### config.mk
export PLATFORM = asap7
export DESIGN_NAME = serial_subtractor
export DESIGN_NICKNAME = d
export VERILOG_FILES = /design/src/rtl/serial_subtractor.sv
export SDC_FILE = /design/constraint.sdc
export NUM_CORES = 1
export LEC_CHECK = 0
export BUFFER_PORTS_ARGS = -buffer_cell BUFx2_ASAP7_75t_R
export CELL_PAD_IN_SITES_DETAIL_PLACEMENT = 1
export CELL_PAD_IN_SITES_GLOBAL_PLACEMENT = 1
export CORE_MARGIN = 1
export CORE_UTILIZATION = 47
export CORNER = BC
export CTS_CLUSTER_DIAMETER = 25
export CTS_CLUSTER_SIZE = 10
export DETAILED_ROUTE_END_ITERATION = 10
export PLACE_DENSITY_LB_ADDON = 0.1
export RECOVER_POWER = 50
export SETUP_SLACK_MARGIN = 50.0
export SLEW_MARGIN = 15
export SYNTH_ARGS = -nofsm -noshare
export SYNTH_HDL_FRONTEND = slang
export SYNTH_SLANG_ARGS = --single-unit
### constraint.sdc
# times in ps, capacitances in fF
create_clock -name clk -period 200 [get_ports clk]
set_input_delay 20 -clock clk [delete_from_list [all_inputs] [get_ports clk]]
set_output_delay 20 -clock clk [all_outputs]
set_load 2 [all_outputs]
### src/rtl/serial_subtractor.sv
// Bit-serial WIDTH-bit subtractor: d = a - b - bin, LSB first, one bit per
// clock through a single full-subtractor cell and a borrow flop. The finished
// result is captured into held output registers when the last bit completes.
module serial_subtractor #(
  parameter int WIDTH = 8
) (
  input  logic             clk,
  input  logic             rst,
  input  logic             start,
  input  logic [WIDTH-1:0] a,
  input  logic [WIDTH-1:0] b,
  input  logic             bin,
  output logic             busy,
  output logic             done,
  output logic [WIDTH-1:0] d,
  output logic             bo,
  output logic             ovf
);

  localparam int CNT_W = (WIDTH > 1) ? $clog2(WIDTH) : 1;
  localparam logic [CNT_W-1:0] LAST_IDX = CNT_W'(WIDTH - 1);

  typedef enum logic [1:0] {
    IDLE  = 2'd0,
    SHIFT = 2'd1,
    DONE  = 2'd2
  } state_t;

  state_t state, state_nxt;

  // Operand shift registers: bit 0 is always the bit being processed.
  logic [WIDTH-1:0] a_sh;
  logic [WIDTH-1:0] b_sh;
  // Working result; each new difference bit enters at the MSB.
  logic [WIDTH-1:0] res_sh;
  logic [WIDTH-1:0] res_nxt;
  logic [CNT_W-1:0] cnt;
  logic             br;
  logic             br_nxt;
  logic             diff_bit;
  logic             a_msb;
  logic             b_msb;
  logic             accept;
  logic             last_bit;

  // Difference output of the full-subtractor cell.
  function automatic logic fs_diff(input logic x, input logic y, input logic bi);
    return x ^ y ^ bi;
  endfunction

  // Borrow output of the full-subtractor cell.
  function automatic logic fs_borrow(input logic x, input logic y, input logic bi);
    return (~x & y) | (~(x ^ y) & bi);
  endfunction

  // Signed overflow: operands differ in sign and the result sign differs from a.
  function automatic logic sub_ovf(input logic am, input logic bm, input logic rm);
    return (am != bm) && (rm != am);
  endfunction

  // Handshake decode and the single subtractor cell.
  always_comb begin
    accept   = start && ((state == IDLE) || (state == DONE));
    last_bit = (state == SHIFT) && (cnt == LAST_IDX);
    diff_bit = fs_diff(a_sh[0], b_sh[0], br);
    br_nxt   = fs_borrow(a_sh[0], b_sh[0], br);
    res_nxt  = {diff_bit, res_sh[WIDTH-1:1]};
  end

  // State register; reset aborts any operation in flight.
  always_ff @(posedge clk or posedge rst) begin
    if (rst) state <= IDLE;
    else     state <= state_nxt;
  end

  // Next-state logic; DONE may chain straight into SHIFT on a new start.
  always_comb begin
    state_nxt = state;
    case (state)
      IDLE:    if (accept) state_nxt = SHIFT;
      SHIFT:   if (last_bit) state_nxt = DONE;
      DONE:    state_nxt = accept ? SHIFT : IDLE;
      default: state_nxt = IDLE;
    endcase
  end

  // Status outputs decoded from the registered state, so they never overlap.
  always_comb begin
    busy = (state == SHIFT);
    done = (state == DONE);
  end

  // Operand capture, bit-serial processing and result capture.
  always_ff @(posedge clk or posedge rst) begin
    if (rst) begin
      a_sh   <= '0;
      b_sh   <= '0;
      res_sh <= '0;
      cnt    <= '0;
      br     <= 1'b0;
      a_msb  <= 1'b0;
      b_msb  <= 1'b0;
      d      <= '0;
      bo     <= 1'b0;
      ovf    <= 1'b0;
    end else if (accept) begin
      a_sh   <= a;
      b_sh   <= b;
      br     <= bin;
      cnt    <= '0;
      res_sh <= '0;
      a_msb  <= a[WIDTH-1];
      b_msb  <= b[WIDTH-1];
    end else if (state == SHIFT) begin
      a_sh   <= a_sh >> 1;
      b_sh   <= b_sh >> 1;
      res_sh <= res_nxt;
      br     <= br_nxt;
      cnt    <= cnt + CNT_W'(1);
      if (last_bit) begin
        d   <= res_nxt;
        bo  <= br_nxt;
        ovf <= sub_ovf(a_msb, b_msb, res_nxt[WIDTH-1]);
      end
    end
  end

endmodule

==> results of run 1 <==
## flip-flops by register name, summed over array words and instances, names as in the netlist, 2 cells and up
register	flops
b_sh	8
res_sh	7
a_sh	8
state	2
d	8
cnt	3
## where the power goes
group | switching (mW) | internal [mW]
Clock | 0.0946 | 0.0627
Combinational | 0.472 | 0.487
Sequential | 0.0897 | 0.510
## timing repair
action	in CTS	in global routing
pin swaps	3	2
resized for setup	17	18
endpoints found under the setup margin	40	29
hold buffers	2	9
setup buffers	12	3
endpoints found under the hold margin	2	9
cloned	3	3
## area by class of cell
| type | instances | area [µm²] | share of cell area, % |
|---|---|---|---|
| clock buffers | 7 | 0.612 | 1.60 |
| inverters | 39 | 1.90 | 4.95 |
| repair buffers | 69 | 6.05 | 15.8 |
| multi-input cells | 87 | 10.7 | 28.0 |
| flip-flops and latches | 41 | 15.5 | 40.6 |
| well taps | 56 | 1.63 | 4.27 |
| tie cells | 41 | 1.79 | 4.69 |
## routing by layer
layer | vias up | GRT usage [%] | routed length, µm
M3 | 122 | 16.0 | 332
M1 | 787 | - | -
M5 | 0 | 1.86 | 12
M6 | 0 | 0 | 0
M4 | 15 | 2.91 | 47
M2 | 1188 | 16.4 | 220
M7 | - | 0 | 0
## synth_stat cells (2+ instances only)
master	instances	area [µm²]
DFFASRHQNx1	41	15.5
INVx1	36	1.57
AND3x1	18	1.57
AO221x1	15	2.19
BUFx2	9	0.656
AND4x1	8	0.816
AOI21x1	8	0.933
OAI22x1	7	1.02
OA21x2	4	0.408
AO21x1	3	0.262
AO31x2	3	0.700
OA31x2	3	0.656
AND2x2	2	0.175
AO32x1	2	0.233
BUFx6f	2	0.292
OR2x2	2	0.175
OR3x1	2	0.175
## metrics by stage
| stage | worst slack (ps) | std cells |
|---|---|---|
| CTS | 33.0 | 325 |
| global route | 26.3 | 340 |
| floorplan | 36.1 | 218 |
| global placement | 28.3 | 301 |
| detailed placement | 27.1 | 301 |
| finish | 30.9 | 340 |
## worst max-delay path, delay by kind of cell (launching register included)
family	cells	cell delay [ps]
AO/OA/AOI/OAI	1	20
adder cells (fa/ha/maj)	1	36
buffers and inverters	3	35
flip-flops	1	46
AND/OR/NAND/NOR	1	20
## cell families after synthesis
kind of cell | count (synthesis)
buffers and inverters | 52
other | 1
AOI/OAI and AO/OA | 46
and+or+nand+nor | 37
DFF | 41
adders and majority gates | 1
## final timing paths
| path | from | to | slack, ps |
|---|---|---|---|
| min reg2reg | res_sh[1] | res_sh[1] | 39 |
| max | b_sh[0] | ovf | 31 |
| max in group asynchronous | rst | cnt[0] | 151 |
| min | b[2] | b_sh[2] | 1 |
| max reg2reg | b_sh[0] | ovf | 31 |
| min in group asynchronous | rst | bo | 19 |
## placed cells by master, fill, tap and decap left out, types with 2 or more instances in the layout
cell	netlist	final
TIEHIx1	1	41
BUFx6f	2	11
DFFASRHQNx1	41	41
OAI22x1	7	7
INVx1	36	33
AO31x2	3	3
OR2x2	2	2
BUFx3	1	15
INVx3	1	2
AO21x1	3	2
OA21x2	4	7
INVx2	1	2
BUFx2	9	49
AO32x1	2	2
AND3x1	18	17
AND4x1	8	8
AO221x1	15	15
OA31x2	3	3
AOI21x1	8	8
==> metrics.md, run 1 <==
| Metric | Value |
|---|---|
| Status | completed |
| Die H | 9.82 µm |
| Worst EP required | 226 ps |
| Num CTS Buffers | 5 |
| Unrepaired setup endpoints after global routing | true |
| Max transition margin | 58.2% |
| GRT overflow | 0 |
| Final Routed Wirelength | 613 µm |
| Area growth syn-to-layout | 33.0% |
| Most used DFF post-synth | DFFASRHQNx1 |
| Worst slew pin tran | 134 ps |
| Slowest cell on crit path | DFFASRHQNx1 |
| Crit path top cell by count | INVx2 |
| Setup TNS | 0 ps |
| DP HPWL | 392 µm |
| Buffers on Ports | 31 |
| Hold depth | 3 |
| Post-Place Cell Area | 34.1 µm² |
| Number of vias per cell | 6.21 |
| Routed vias | 2,112 |
| Clock sink count | 41 |
| Max cap viols | 0 |
| DRC Markers | 0 |
| Period utilization | 84.6% |
| CP arrival | 195 ps |
| Pins Over Slew Limit | 0 |
| Initial DRC count | 44 |
| ANT nets after route | 0 |
| Worst path max stage delay | 46 ps |
| Type of the worst setup path | reg -> reg |
| Tightest Hold Check Type | in -> reg |
| CP Max Fanout | 3 |
| Std cell rows | 28 |
| H-tree levels | 2 |
| Total Routing Usage GR | 7.64% |
| Max clock buf depth | 2 |
| FMAX | 5.91 GHz |
| Largest net degree at the start of global routing | 42 |
| Die Area | 96.5 µm² |
| Pwr Total | 1.72 mW |
| # nets final | 305 |
| Drt pass-1 iters | 4 |
| Core area | 58.8 µm² |
| Synth cell types | 30 |
| I/O Pins | 32 |
| Startpoint Class | flop |
| Critical path cell sequence | INVx2 > FAx1 > BUFx3 > INVx2 > AND3x1 > OA31x2 |
| Post-route minimum period | 169 ps |
| Post-synthesis area per instance | 0.162 µm² |
| GP Congestion | 0.505 |
| First-pass GRT wire length | 950 µm |
| P_leak | 17.0 nW |
| Fraction of layout cells with a size suffix above 1 | 36.6% |
| CTS tree | done |
| Area fraction in compound gates after synthesis | 22.7% |
| Clock slew seen by the registers of the worst setup and hold paths | 26 ps |
| Final-report hold violation count | 0 |
| Hold slack | 1.23 ps |
| Post-Route Utilization | 65.1% |
| Simple-gate share of the synthesized area | 12.2% |
| Starting Density | 48.9% |
| PD cells | 44,800 nW/µm² |
| Crit path capture type | flop |
| Largest family of logic cells by synthesized area | compound AO/OA/AOI/OAI gates |
| Post-Syn Area | 28.8 µm² |
| Wire length per cell | 1.80 µm |
| Final-report setup violation count | 0 |
| Syn Inst Count | 178 |
| #FFs+latches synth | 41 |
| Post-synth ARST share | 100% |
| Worst R2R Path Depth | 6 |
| Vias in the first global route | 2,022 |
| CTS Root Cell | BUFx2 |
| Ys Warns | 1 |
| Cell area after layout | 38.3 µm² |
| Sequential-to-total area share from yosys stat | 54.0% |
| Setup Skew | 2.98 ps |
| # diodes | 0 |
| Xor-xnor portion of the synthesized cell area | 0% |
| Adder-cell area share of the yosys netlist | 0.710% |
| Clock Latency Late Sink | 39 ps |
| Peak supply drop | 9.24 mV |
| Die width | 9.82 µm |
| Fill cell count | 431 |
Note: power is estimated with default switching activity, not from simulation.
==> inputs of run 2 (changes only) <==
--- a/config.mk
+++ b/config.mk
@@ -5,6 +5,7 @@
 export SDC_FILE = /design/constraint.sdc
 export NUM_CORES = 1
 export LEC_CHECK = 0
+export ABC_AREA = 1
 export BUFFER_PORTS_ARGS = -buffer_cell BUFx2_ASAP7_75t_R
 export CELL_PAD_IN_SITES_DETAIL_PLACEMENT = 1
 export CELL_PAD_IN_SITES_GLOBAL_PLACEMENT = 1
==> constraint.sdc (replaced) <==
# times in ps, capacitances in fF
create_clock -name clk -period 175 [get_ports clk]
set_input_delay 17.5 -clock clk [delete_from_list [all_inputs] [get_ports clk]]
set_output_delay 17.5 -clock clk [all_outputs]
set_load 2 [all_outputs]
==> metrics.md, run 2 <==
| Metric | Value |
|---|---|
| Status | completed |
| Post-synth ARST share | 100% (unchanged) |
| Number of placed cells counting well taps | 314 (+4.3%) |
| Final-report hold violation count | 0 (unchanged) |
| #FFs+latches synth | 41 (unchanged) |
| DR WL M3 | 534 µm (+61%) |
| Startpoint Class | flop |
| Largest net degree at the start of global routing | 42 (unchanged) |
| Clk network pwr share | 8.0% (-1.2 points) |
| CP Max Fanout | 2 (-1) |
| Die H | 9.89 µm (+0.66%) |
| Setup Skew | 5.03 ps (+2.05 ps) |
| Max cap viols | 0 (unchanged) |
| Peak supply drop | 10.8 mV (+17%) |
| PD cells | 55,100 nW/µm² (+23%) |
| Worst slew pin tran | 136 ps (+1.79 ps) |
| Fill cell count | 454 (+5.3%) |
| Most used DFF post-synth | DFFASRHQNx1 |
| Top Registers | a_sh x8, b_sh x8, d x8 |
| Cell taking the most area after synthesis | DFFASRHQNx1 |
| Crit path capture type | flop |
| Ys Warns | 1 (unchanged) |
| Max transition margin | 57.6% (-0.56 points) |
| Std cell rows | 28 (unchanged) |
| Initial DRC count | 33 (-25%) |
| Internal Power | 1.35 mW (+28%) |
| Final-report setup violation count | 0 (unchanged) |
| Tightest Hold Check Type | in -> reg |
| Num CTS Buffers | 5 (unchanged) |
| Fraction of layout cells with a size suffix above 1 | 44.0% (+7.4 points) |
| Number of vias per cell | 6.36 (+2.4%) |
| Commonest non-fill, non-tap cell in the layout | BUFx2 |
| Combinational power share | 64.4% (+8.5 points) |
| H-tree levels | 2 (unchanged) |
| CTS Root Cell | BUFx2 |
| Uppermost layer routed | M5 |
| Post-Layout Cell Count | 397 (+17%) |
| Total Routing Usage GR | 9.87% (+2.2 points) |
| # nets final | 361 (+18%) |
| Top-area cell type share of the netlist area | 53.1% (-0.89 points) |
| Most common cell in the netlist | DFFASRHQNx1 |
| Sequential-to-total area share from yosys stat | 53.1% (-0.89 points) |
| Post-route minimum period | 173 ps (+4.27 ps) |
| Core area | 59.2 µm² (+0.69%) |
| FMAX | 5.77 GHz (-2.5%) |
| CTS tree | done |
| First-pass GRT wire length | 1.21 mm (+27%) |
| Worst R2R Path Depth | 6 (unchanged) |
| Drt pass-1 iters | 2 (-2) |
| Routed vias | 2,526 (+20%) |
| Die width | 9.89 µm (+0.66%) |
| Switching share of total power | 44.5% (+6.2 points) |
| Post-Syn Area | 29.2 µm² (+1.7%) |
| Reg-to-Reg Start | a_sh[0] |
| # diodes | 0 (unchanged) |
| Commonest cells post-synth | DFFASRHQNx1, INVx1, NAND2x1, OAI21x1, AOI22x1 |
| WL M2 | 285 µm (+30%) |
| Post-synthesis area per instance | 0.157 µm² (-2.7%) |
| Switching pwr | 1.08 mW (+65%) |
| Die Area | 97.8 µm² (+1.3%) |
| DP HPWL | 367 µm (-6.3%) |
| Worst EP required | 202 ps (-24 ps) |
| Buffers on Ports | 31 (unchanged) |
| Post-Route Utilization | 74.6% (+9.5 points) |
| Wire length per cell | 2.35 µm (+30%) |
| ANT nets after route | 0 (unchanged) |
| Crit path launch | a_sh[0] |
| Area growth syn-to-layout | 51.0% |
| Pins Over Slew Limit | 0 (unchanged) |
| Type of the worst setup path | reg -> reg |
| Clock sink count | 41 (unchanged) |
| R2r endpoint | ovf |
| M4 wire length | 94 µm (+100%) |
| CP arrival | 201 ps (+5 ps) |
| Commonest cells after routing, fill and taps aside | BUFx2, DFFASRHQNx1, TIEHIx1, BUFx3, INVx1 |
| Period utilization | 99.1% (+15 points) |
| GRT overflow | 0 (unchanged) |
| Final Routed Wirelength | 932 µm (+52%) |
| Vias in the first global route | 2,344 (+16%) |
| I/O Pins | 32 (unchanged) |
| Final worst slack | 1.63 ps (-29.3 ps) |
| Max clock buf depth | 2 (unchanged) |
| Seq pwr share | 27.7% (-7.3 points) |
| Clock slew seen by the registers of the worst setup and hold paths | 30 ps (+4 ps) |
| GP Congestion | 0.537 (+6.3%) |
| Synth cell types | 22 (-27%) |
| Clock Latency Late Sink | 41 ps (+2 ps) |
| Place WS | 7.72 ps (-19.4 ps) |
| Critical path endpoint | ovf |
| DRC Markers | 0 (unchanged) |
| Flop2flop setup slack | 2 ps (-29 ps) |
| Area of the multi-input gates | 12.5 µm² (+17%) |
| P_leak | 21.9 nW (+29%) |
| Main area contributors after synthesis | DFFASRHQNx1, NAND2x1, OAI21x1 |
| Starting Density | 49.4% (+0.48 points) |
| Unrepaired setup endpoints after global routing | true |
| Syn Inst Count | 186 (+4.5%) |
| Reg area | 15.5 µm² (unchanged) |
==> run 2: cell count changes after synthesis, moves of 3 or more <==
cell	before	now
OA21x2	4	1
AND4x1	8	0
OA31x2	3	0
AOI21x1	8	1
AOI22x1	0	15
OAI21x1	0	20
BUFx2	9	6
AND3x1	18	2
NAND2x1	1	34
AO31x2	3	0
NOR2x1	1	4
AO221x1	15	0
==> run 2: how the worst min path moves through the flow <==
| stage | startpoint | to | slack (ps) | cells past startpoint |
|---|---|---|---|---|
| after detailed placement | a[6] | a_sh[6] | 32 | 3 |
| after floorplan | a[0] | a_sh[0] | 18 | 2 |
| final | start | a_msb | 5 | 3 |
| after global placement | b[6] | b_sh[6] | 31 | 3 |
| after global routing | start | a_msb | 5 | 3 |
| after CTS | start | a_msb | 4 | 3 |
==> run 2: power groups by stage <==
stage	clock, mW	combinational, mW	sequential [mW]
2_1_floorplan	0	0.820	0.676
3_3_place_gp	0	0.960	0.684
5_1_grt	0.200	1.61	0.679
4_1_cts	0.192	1.39	0.661
6_report	0.193	1.57	0.673
3_5_place_dp	0	0.971	0.687
==> run 2: cell type report <==
type | count | area share [%]
Multi-Input combinational cell | 100 | 28.3
Timing Repair inverter | 3 | 0.528
Timing Repair Buffer | 110 | 22.4
Sequential cell | 41 | 35.2
Clock buffer | 7 | 1.39
Tap cell | 56 | 3.70
Inverter | 38 | 4.19
Clock inverter | 1 | 0.165
Tie cell | 41 | 4.06
==> run 2: layer usage <==
metal	vias up	track usage, %
M1	855	-
M2	1438	18.7
M3	208	23.6
M4	25	2.81
M5	0	2.33
M6	0	0
M7	-	0
==> run 2: metrics by stage <==
step	hold slack (ps)	power [mW]	setup TNS [ps]	area, µm²
floorplan	18.2	1.50	0	31.4
global placement	31.1	1.64	0	35.2
detailed placement	31.7	1.66	0	35.2
CTS	3.55	2.24	0	42.9
global route	4.85	2.49	-2.62	44.2
finish	5.07	2.43	0	44.2
==> run 2: cells by family (layout without fill, tap and decap cells) <==
group	count (synthesis)	count (layout)	share of synthesized area, %
xor gates and xnor gates	1	1	0.548
AOI/OAI and AO/OA	49	49	21.4
other	1	41	0.150
adders and majority gates	1	1	0.698
buffers and inverters	45	159	7.93
and+or+nand+nor	48	49	16.2
DFF	41	41	53.1
==> run 2: timing repair <==
item	4_1_cts	5_1_grt
endpoints found under the setup margin	51	53
hold buffers	32	0
setup buffers	25	10
gates resized for setup	51	11
pin swaps	18	11
endpoints found under the hold margin	19	0
gates cloned	8	0
==> run 2: critical path, cell delays in order, from the launching register on <==
cell,delay (ps)
DFFASRHQNx1,55
FAx1,42
BUFx3,18
BUFx3,13
NOR3x1,10
NOR2x1,11
OAI21x1,10
==> inputs of run 3 (changes only) <==
--- a/config.mk
+++ b/config.mk
@@ -5,7 +5,6 @@
 export SDC_FILE = /design/constraint.sdc
 export NUM_CORES = 1
 export LEC_CHECK = 0
-export ABC_AREA = 1
 export BUFFER_PORTS_ARGS = -buffer_cell BUFx2_ASAP7_75t_R
 export CELL_PAD_IN_SITES_DETAIL_PLACEMENT = 1
 export CELL_PAD_IN_SITES_GLOBAL_PLACEMENT = 1
@@ -18,7 +17,7 @@
 export PLACE_DENSITY_LB_ADDON = 0.1
 export RECOVER_POWER = 50
 export SETUP_SLACK_MARGIN = 50.0
-export SLEW_MARGIN = 15
+export SLEW_MARGIN = 5
 export SYNTH_ARGS = -nofsm -noshare
 export SYNTH_HDL_FRONTEND = slang
 export SYNTH_SLANG_ARGS = --single-unit
==> metrics.md, run 3 (synthesis results as in run 1) <==
| Metric | Value |
|---|---|
| WL M2 | 248 µm (-13%) |
| Setup TNS | 0 ps (unchanged) |
| Max clock buf depth | 2 (unchanged) |
| Place WS | 12.5 ps (+4.82 ps) |
| Drt pass-1 iters | 4 (+2) |
| Commonest non-fill, non-tap cell in the layout | BUFx2 |
| I/O Pins | 32 (unchanged) |
| Die Area | 96.5 µm² (-1.3%) |
| Largest net degree at the start of global routing | 42 (unchanged) |
| Final Routed Wirelength | 740 µm (-21%) |
| Initial DRC count | 86 (+160%) |
| FMAX | 6.01 GHz (+4.2%) |
| Final worst slack | 8.56 ps (+6.93 ps) |
| # diodes | 0 (unchanged) |
| DR WL M3 | 394 µm (-26%) |
| Crit path launch | state[0] |
| DP HPWL | 377 µm (+2.8%) |
| Flop2flop setup slack | 9 ps (+7 ps) |
| Cell area after layout | 40.5 µm² (-8.2%) |
| Final-report setup violation count | 0 (unchanged) |
| CP Max Fanout | 5 (+3) |
| Max cap viols | 0 (unchanged) |
| CP arrival | 194 ps (-7 ps) |
| Startpoint Class | flop |
| Post-Route Utilization | 69.0% (-5.6 points) |
| DRC Markers | 0 (unchanged) |
| Critical path endpoint | d[7] |
| M4 wire length | 74 µm (-21%) |
| Clock Latency Late Sink | 40 ps (about the same) |
| Unrepaired setup endpoints after global routing | true |
| Number of vias per cell | 6.45 (+1.4%) |
| Die H | 9.82 µm (-0.66%) |
| Wire length per cell | 2.04 µm (-13%) |
| Post-Place Cell Area | 34.5 µm² (-1.9%) |
| Setup Skew | 3.66 ps (-1.37 ps) |
| Reg-to-Reg Start | state[0] |
| CTS Root Cell | BUFx2 |
| Num CTS Buffers | 5 (unchanged) |
| Pins Over Slew Limit | 0 (unchanged) |
| Crit path capture type | flop |
| PD cells | 52,500 nW/µm² (-4.7%) |
| Type of the worst setup path | reg -> reg |
| GP Congestion | 0.526 (-1.9%) |
| Tightest Hold Check Type | in -> reg |
| Status | completed |
| Worst EP required | 203 ps (about the same) |
| P_leak | 18.5 nW (-16%) |
| First-pass GRT wire length | 1.08 mm (-11%) |
| Commonest cells after routing, fill and taps aside | BUFx2, DFFASRHQNx1, TIEHIx1, INVx1, BUFx3 |
| R2r endpoint | d[7] |
| Fraction of layout cells with a size suffix above 1 | 40.8% (-3.1 points) |
| Core area | 58.8 µm² (-0.69%) |
| Period utilization | 95.1% (-4.0 points) |
| H-tree levels | 2 (unchanged) |
| Die width | 9.82 µm (-0.66%) |
| Max transition margin | 55.1% (-2.6 points) |
| Final-report hold violation count | 0 (unchanged) |
| Post-route minimum period | 166 ps (-6.93 ps) |
| Routed vias | 2,335 (-7.6%) |
| Worst R2R Path Depth | 6 (unchanged) |
| GRT overflow | 0 (unchanged) |
| CTS tree | done |
| Clock sink count | 41 (unchanged) |
| Min-Delay Startpoint | a[7] |
| Starting Density | 48.9% (-0.48 points) |
| Buffers on Ports | 31 (unchanged) |
| Peak supply drop | 10.9 mV (+0.78%) |
| Top Registers | a_sh x8, b_sh x8, d x8 |
| Worst slew pin tran | 144 ps (+8.27 ps) |
| Clock slew seen by the registers of the worst setup and hold paths | 28 ps (-2 ps) |
| Std cell rows | 28 (unchanged) |
| Total Routing Usage GR | 8.66% (-1.2 points) |
| Area growth syn-to-layout | 41.0% |
| # nets final | 326 (-9.7%) |
| ANT nets after route | 0 (unchanged) |
| Vias in the first global route | 2,183 (-6.9%) |
| Pwr Total | 2.13 mW (-12%) |
## run 3: changes by cell type in the layout (fill, tap and decap cells not counted), moves of 10 or more
| cell | previous run | this run |
|---|---|---|
| AND3x1 | 1 | 18 |
| AO221x1 | 0 | 15 |
| AOI22x1 | 15 | 0 |
| BUFx2 | 62 | 49 |
| BUFx3 | 40 | 30 |
| NAND2x1 | 21 | 0 |
| NAND2x2 | 16 | 2 |
| OAI21x1 | 20 | 0 |
## run 3: report_power, final
| group | switching [mW] | leakage, nW | internal (mW) |
|---|---|---|---|
| logic | 0.595 | 13.4 | 0.659 |
| registers | 0.0982 | 4.70 | 0.583 |
| clock network | 0.118 | 0.462 | 0.0749 |
| total | 0.811 | 18.5 | 1.32 |
## run 3: repair_timing
action / CTS / global route
hold buffers: 17 / 1
endpoints found under the setup margin: 53 / 53
endpoints found under the hold margin: 17 / 4
setup buffers: 20 / 6
gates resized for setup: 36 / 15
cloned: 2 / 3
pin swaps: 12 / 17
## run 3: worst min-delay path by stage
| stage | to | slack (ps) | depth (start not counted) |
|---|---|---|---|
| 2_1_floorplan | a_sh[7] | 22 | 1 |
| 3_3_place_gp | b_sh[7] | 36 | 2 |
| 3_5_place_dp | b_sh[7] | 36 | 2 |
| 4_1_cts | b_sh[3] | 3 | 3 |
| 5_1_grt | b_sh[7] | 1 | 3 |
| 6_report | a_sh[7] | 3 | 3 |
## run 3: worst max-delay path, cell delays in order (launching register included)
cell and delay (ps):
DFFASRHQNx1 49, BUFx3 21, BUFx6f 15, OR3x1 25, BUFx3 21, INVx5 6, OA21x2 15
## run 3: routing by layer
metal / vias up / GRT usage, %
M6: 0 / 0
M3: 158 / 17.9
M7: - / 0
M4: 26 / 2.62
M5: 2 / 2.39
M2: 1319 / 19.2
M1: 830 / -
## run 3: final cells by class
| type | count | area (µm²) |
|---|---|---|
| Fill cell | 454 | 18.2 |
| Sequential cell | 41 | 15.5 |
| Multi-Input combinational cell | 87 | 10.7 |
| Timing Repair Buffer | 90 | 8.30 |
| Inverter | 39 | 1.88 |
| Tie cell | 41 | 1.79 |
| Tap cell | 56 | 1.63 |
| Clock buffer | 7 | 0.612 |
| Clock inverter | 1 | 0.0729 |
## run 3: per-stage QoR
step,hold slack [ps],instances
global route,1.22,362
CTS,2.72,352
detailed placement,35.8,305
finish,3.45,362
floorplan,22.0,218
global placement,35.7,305
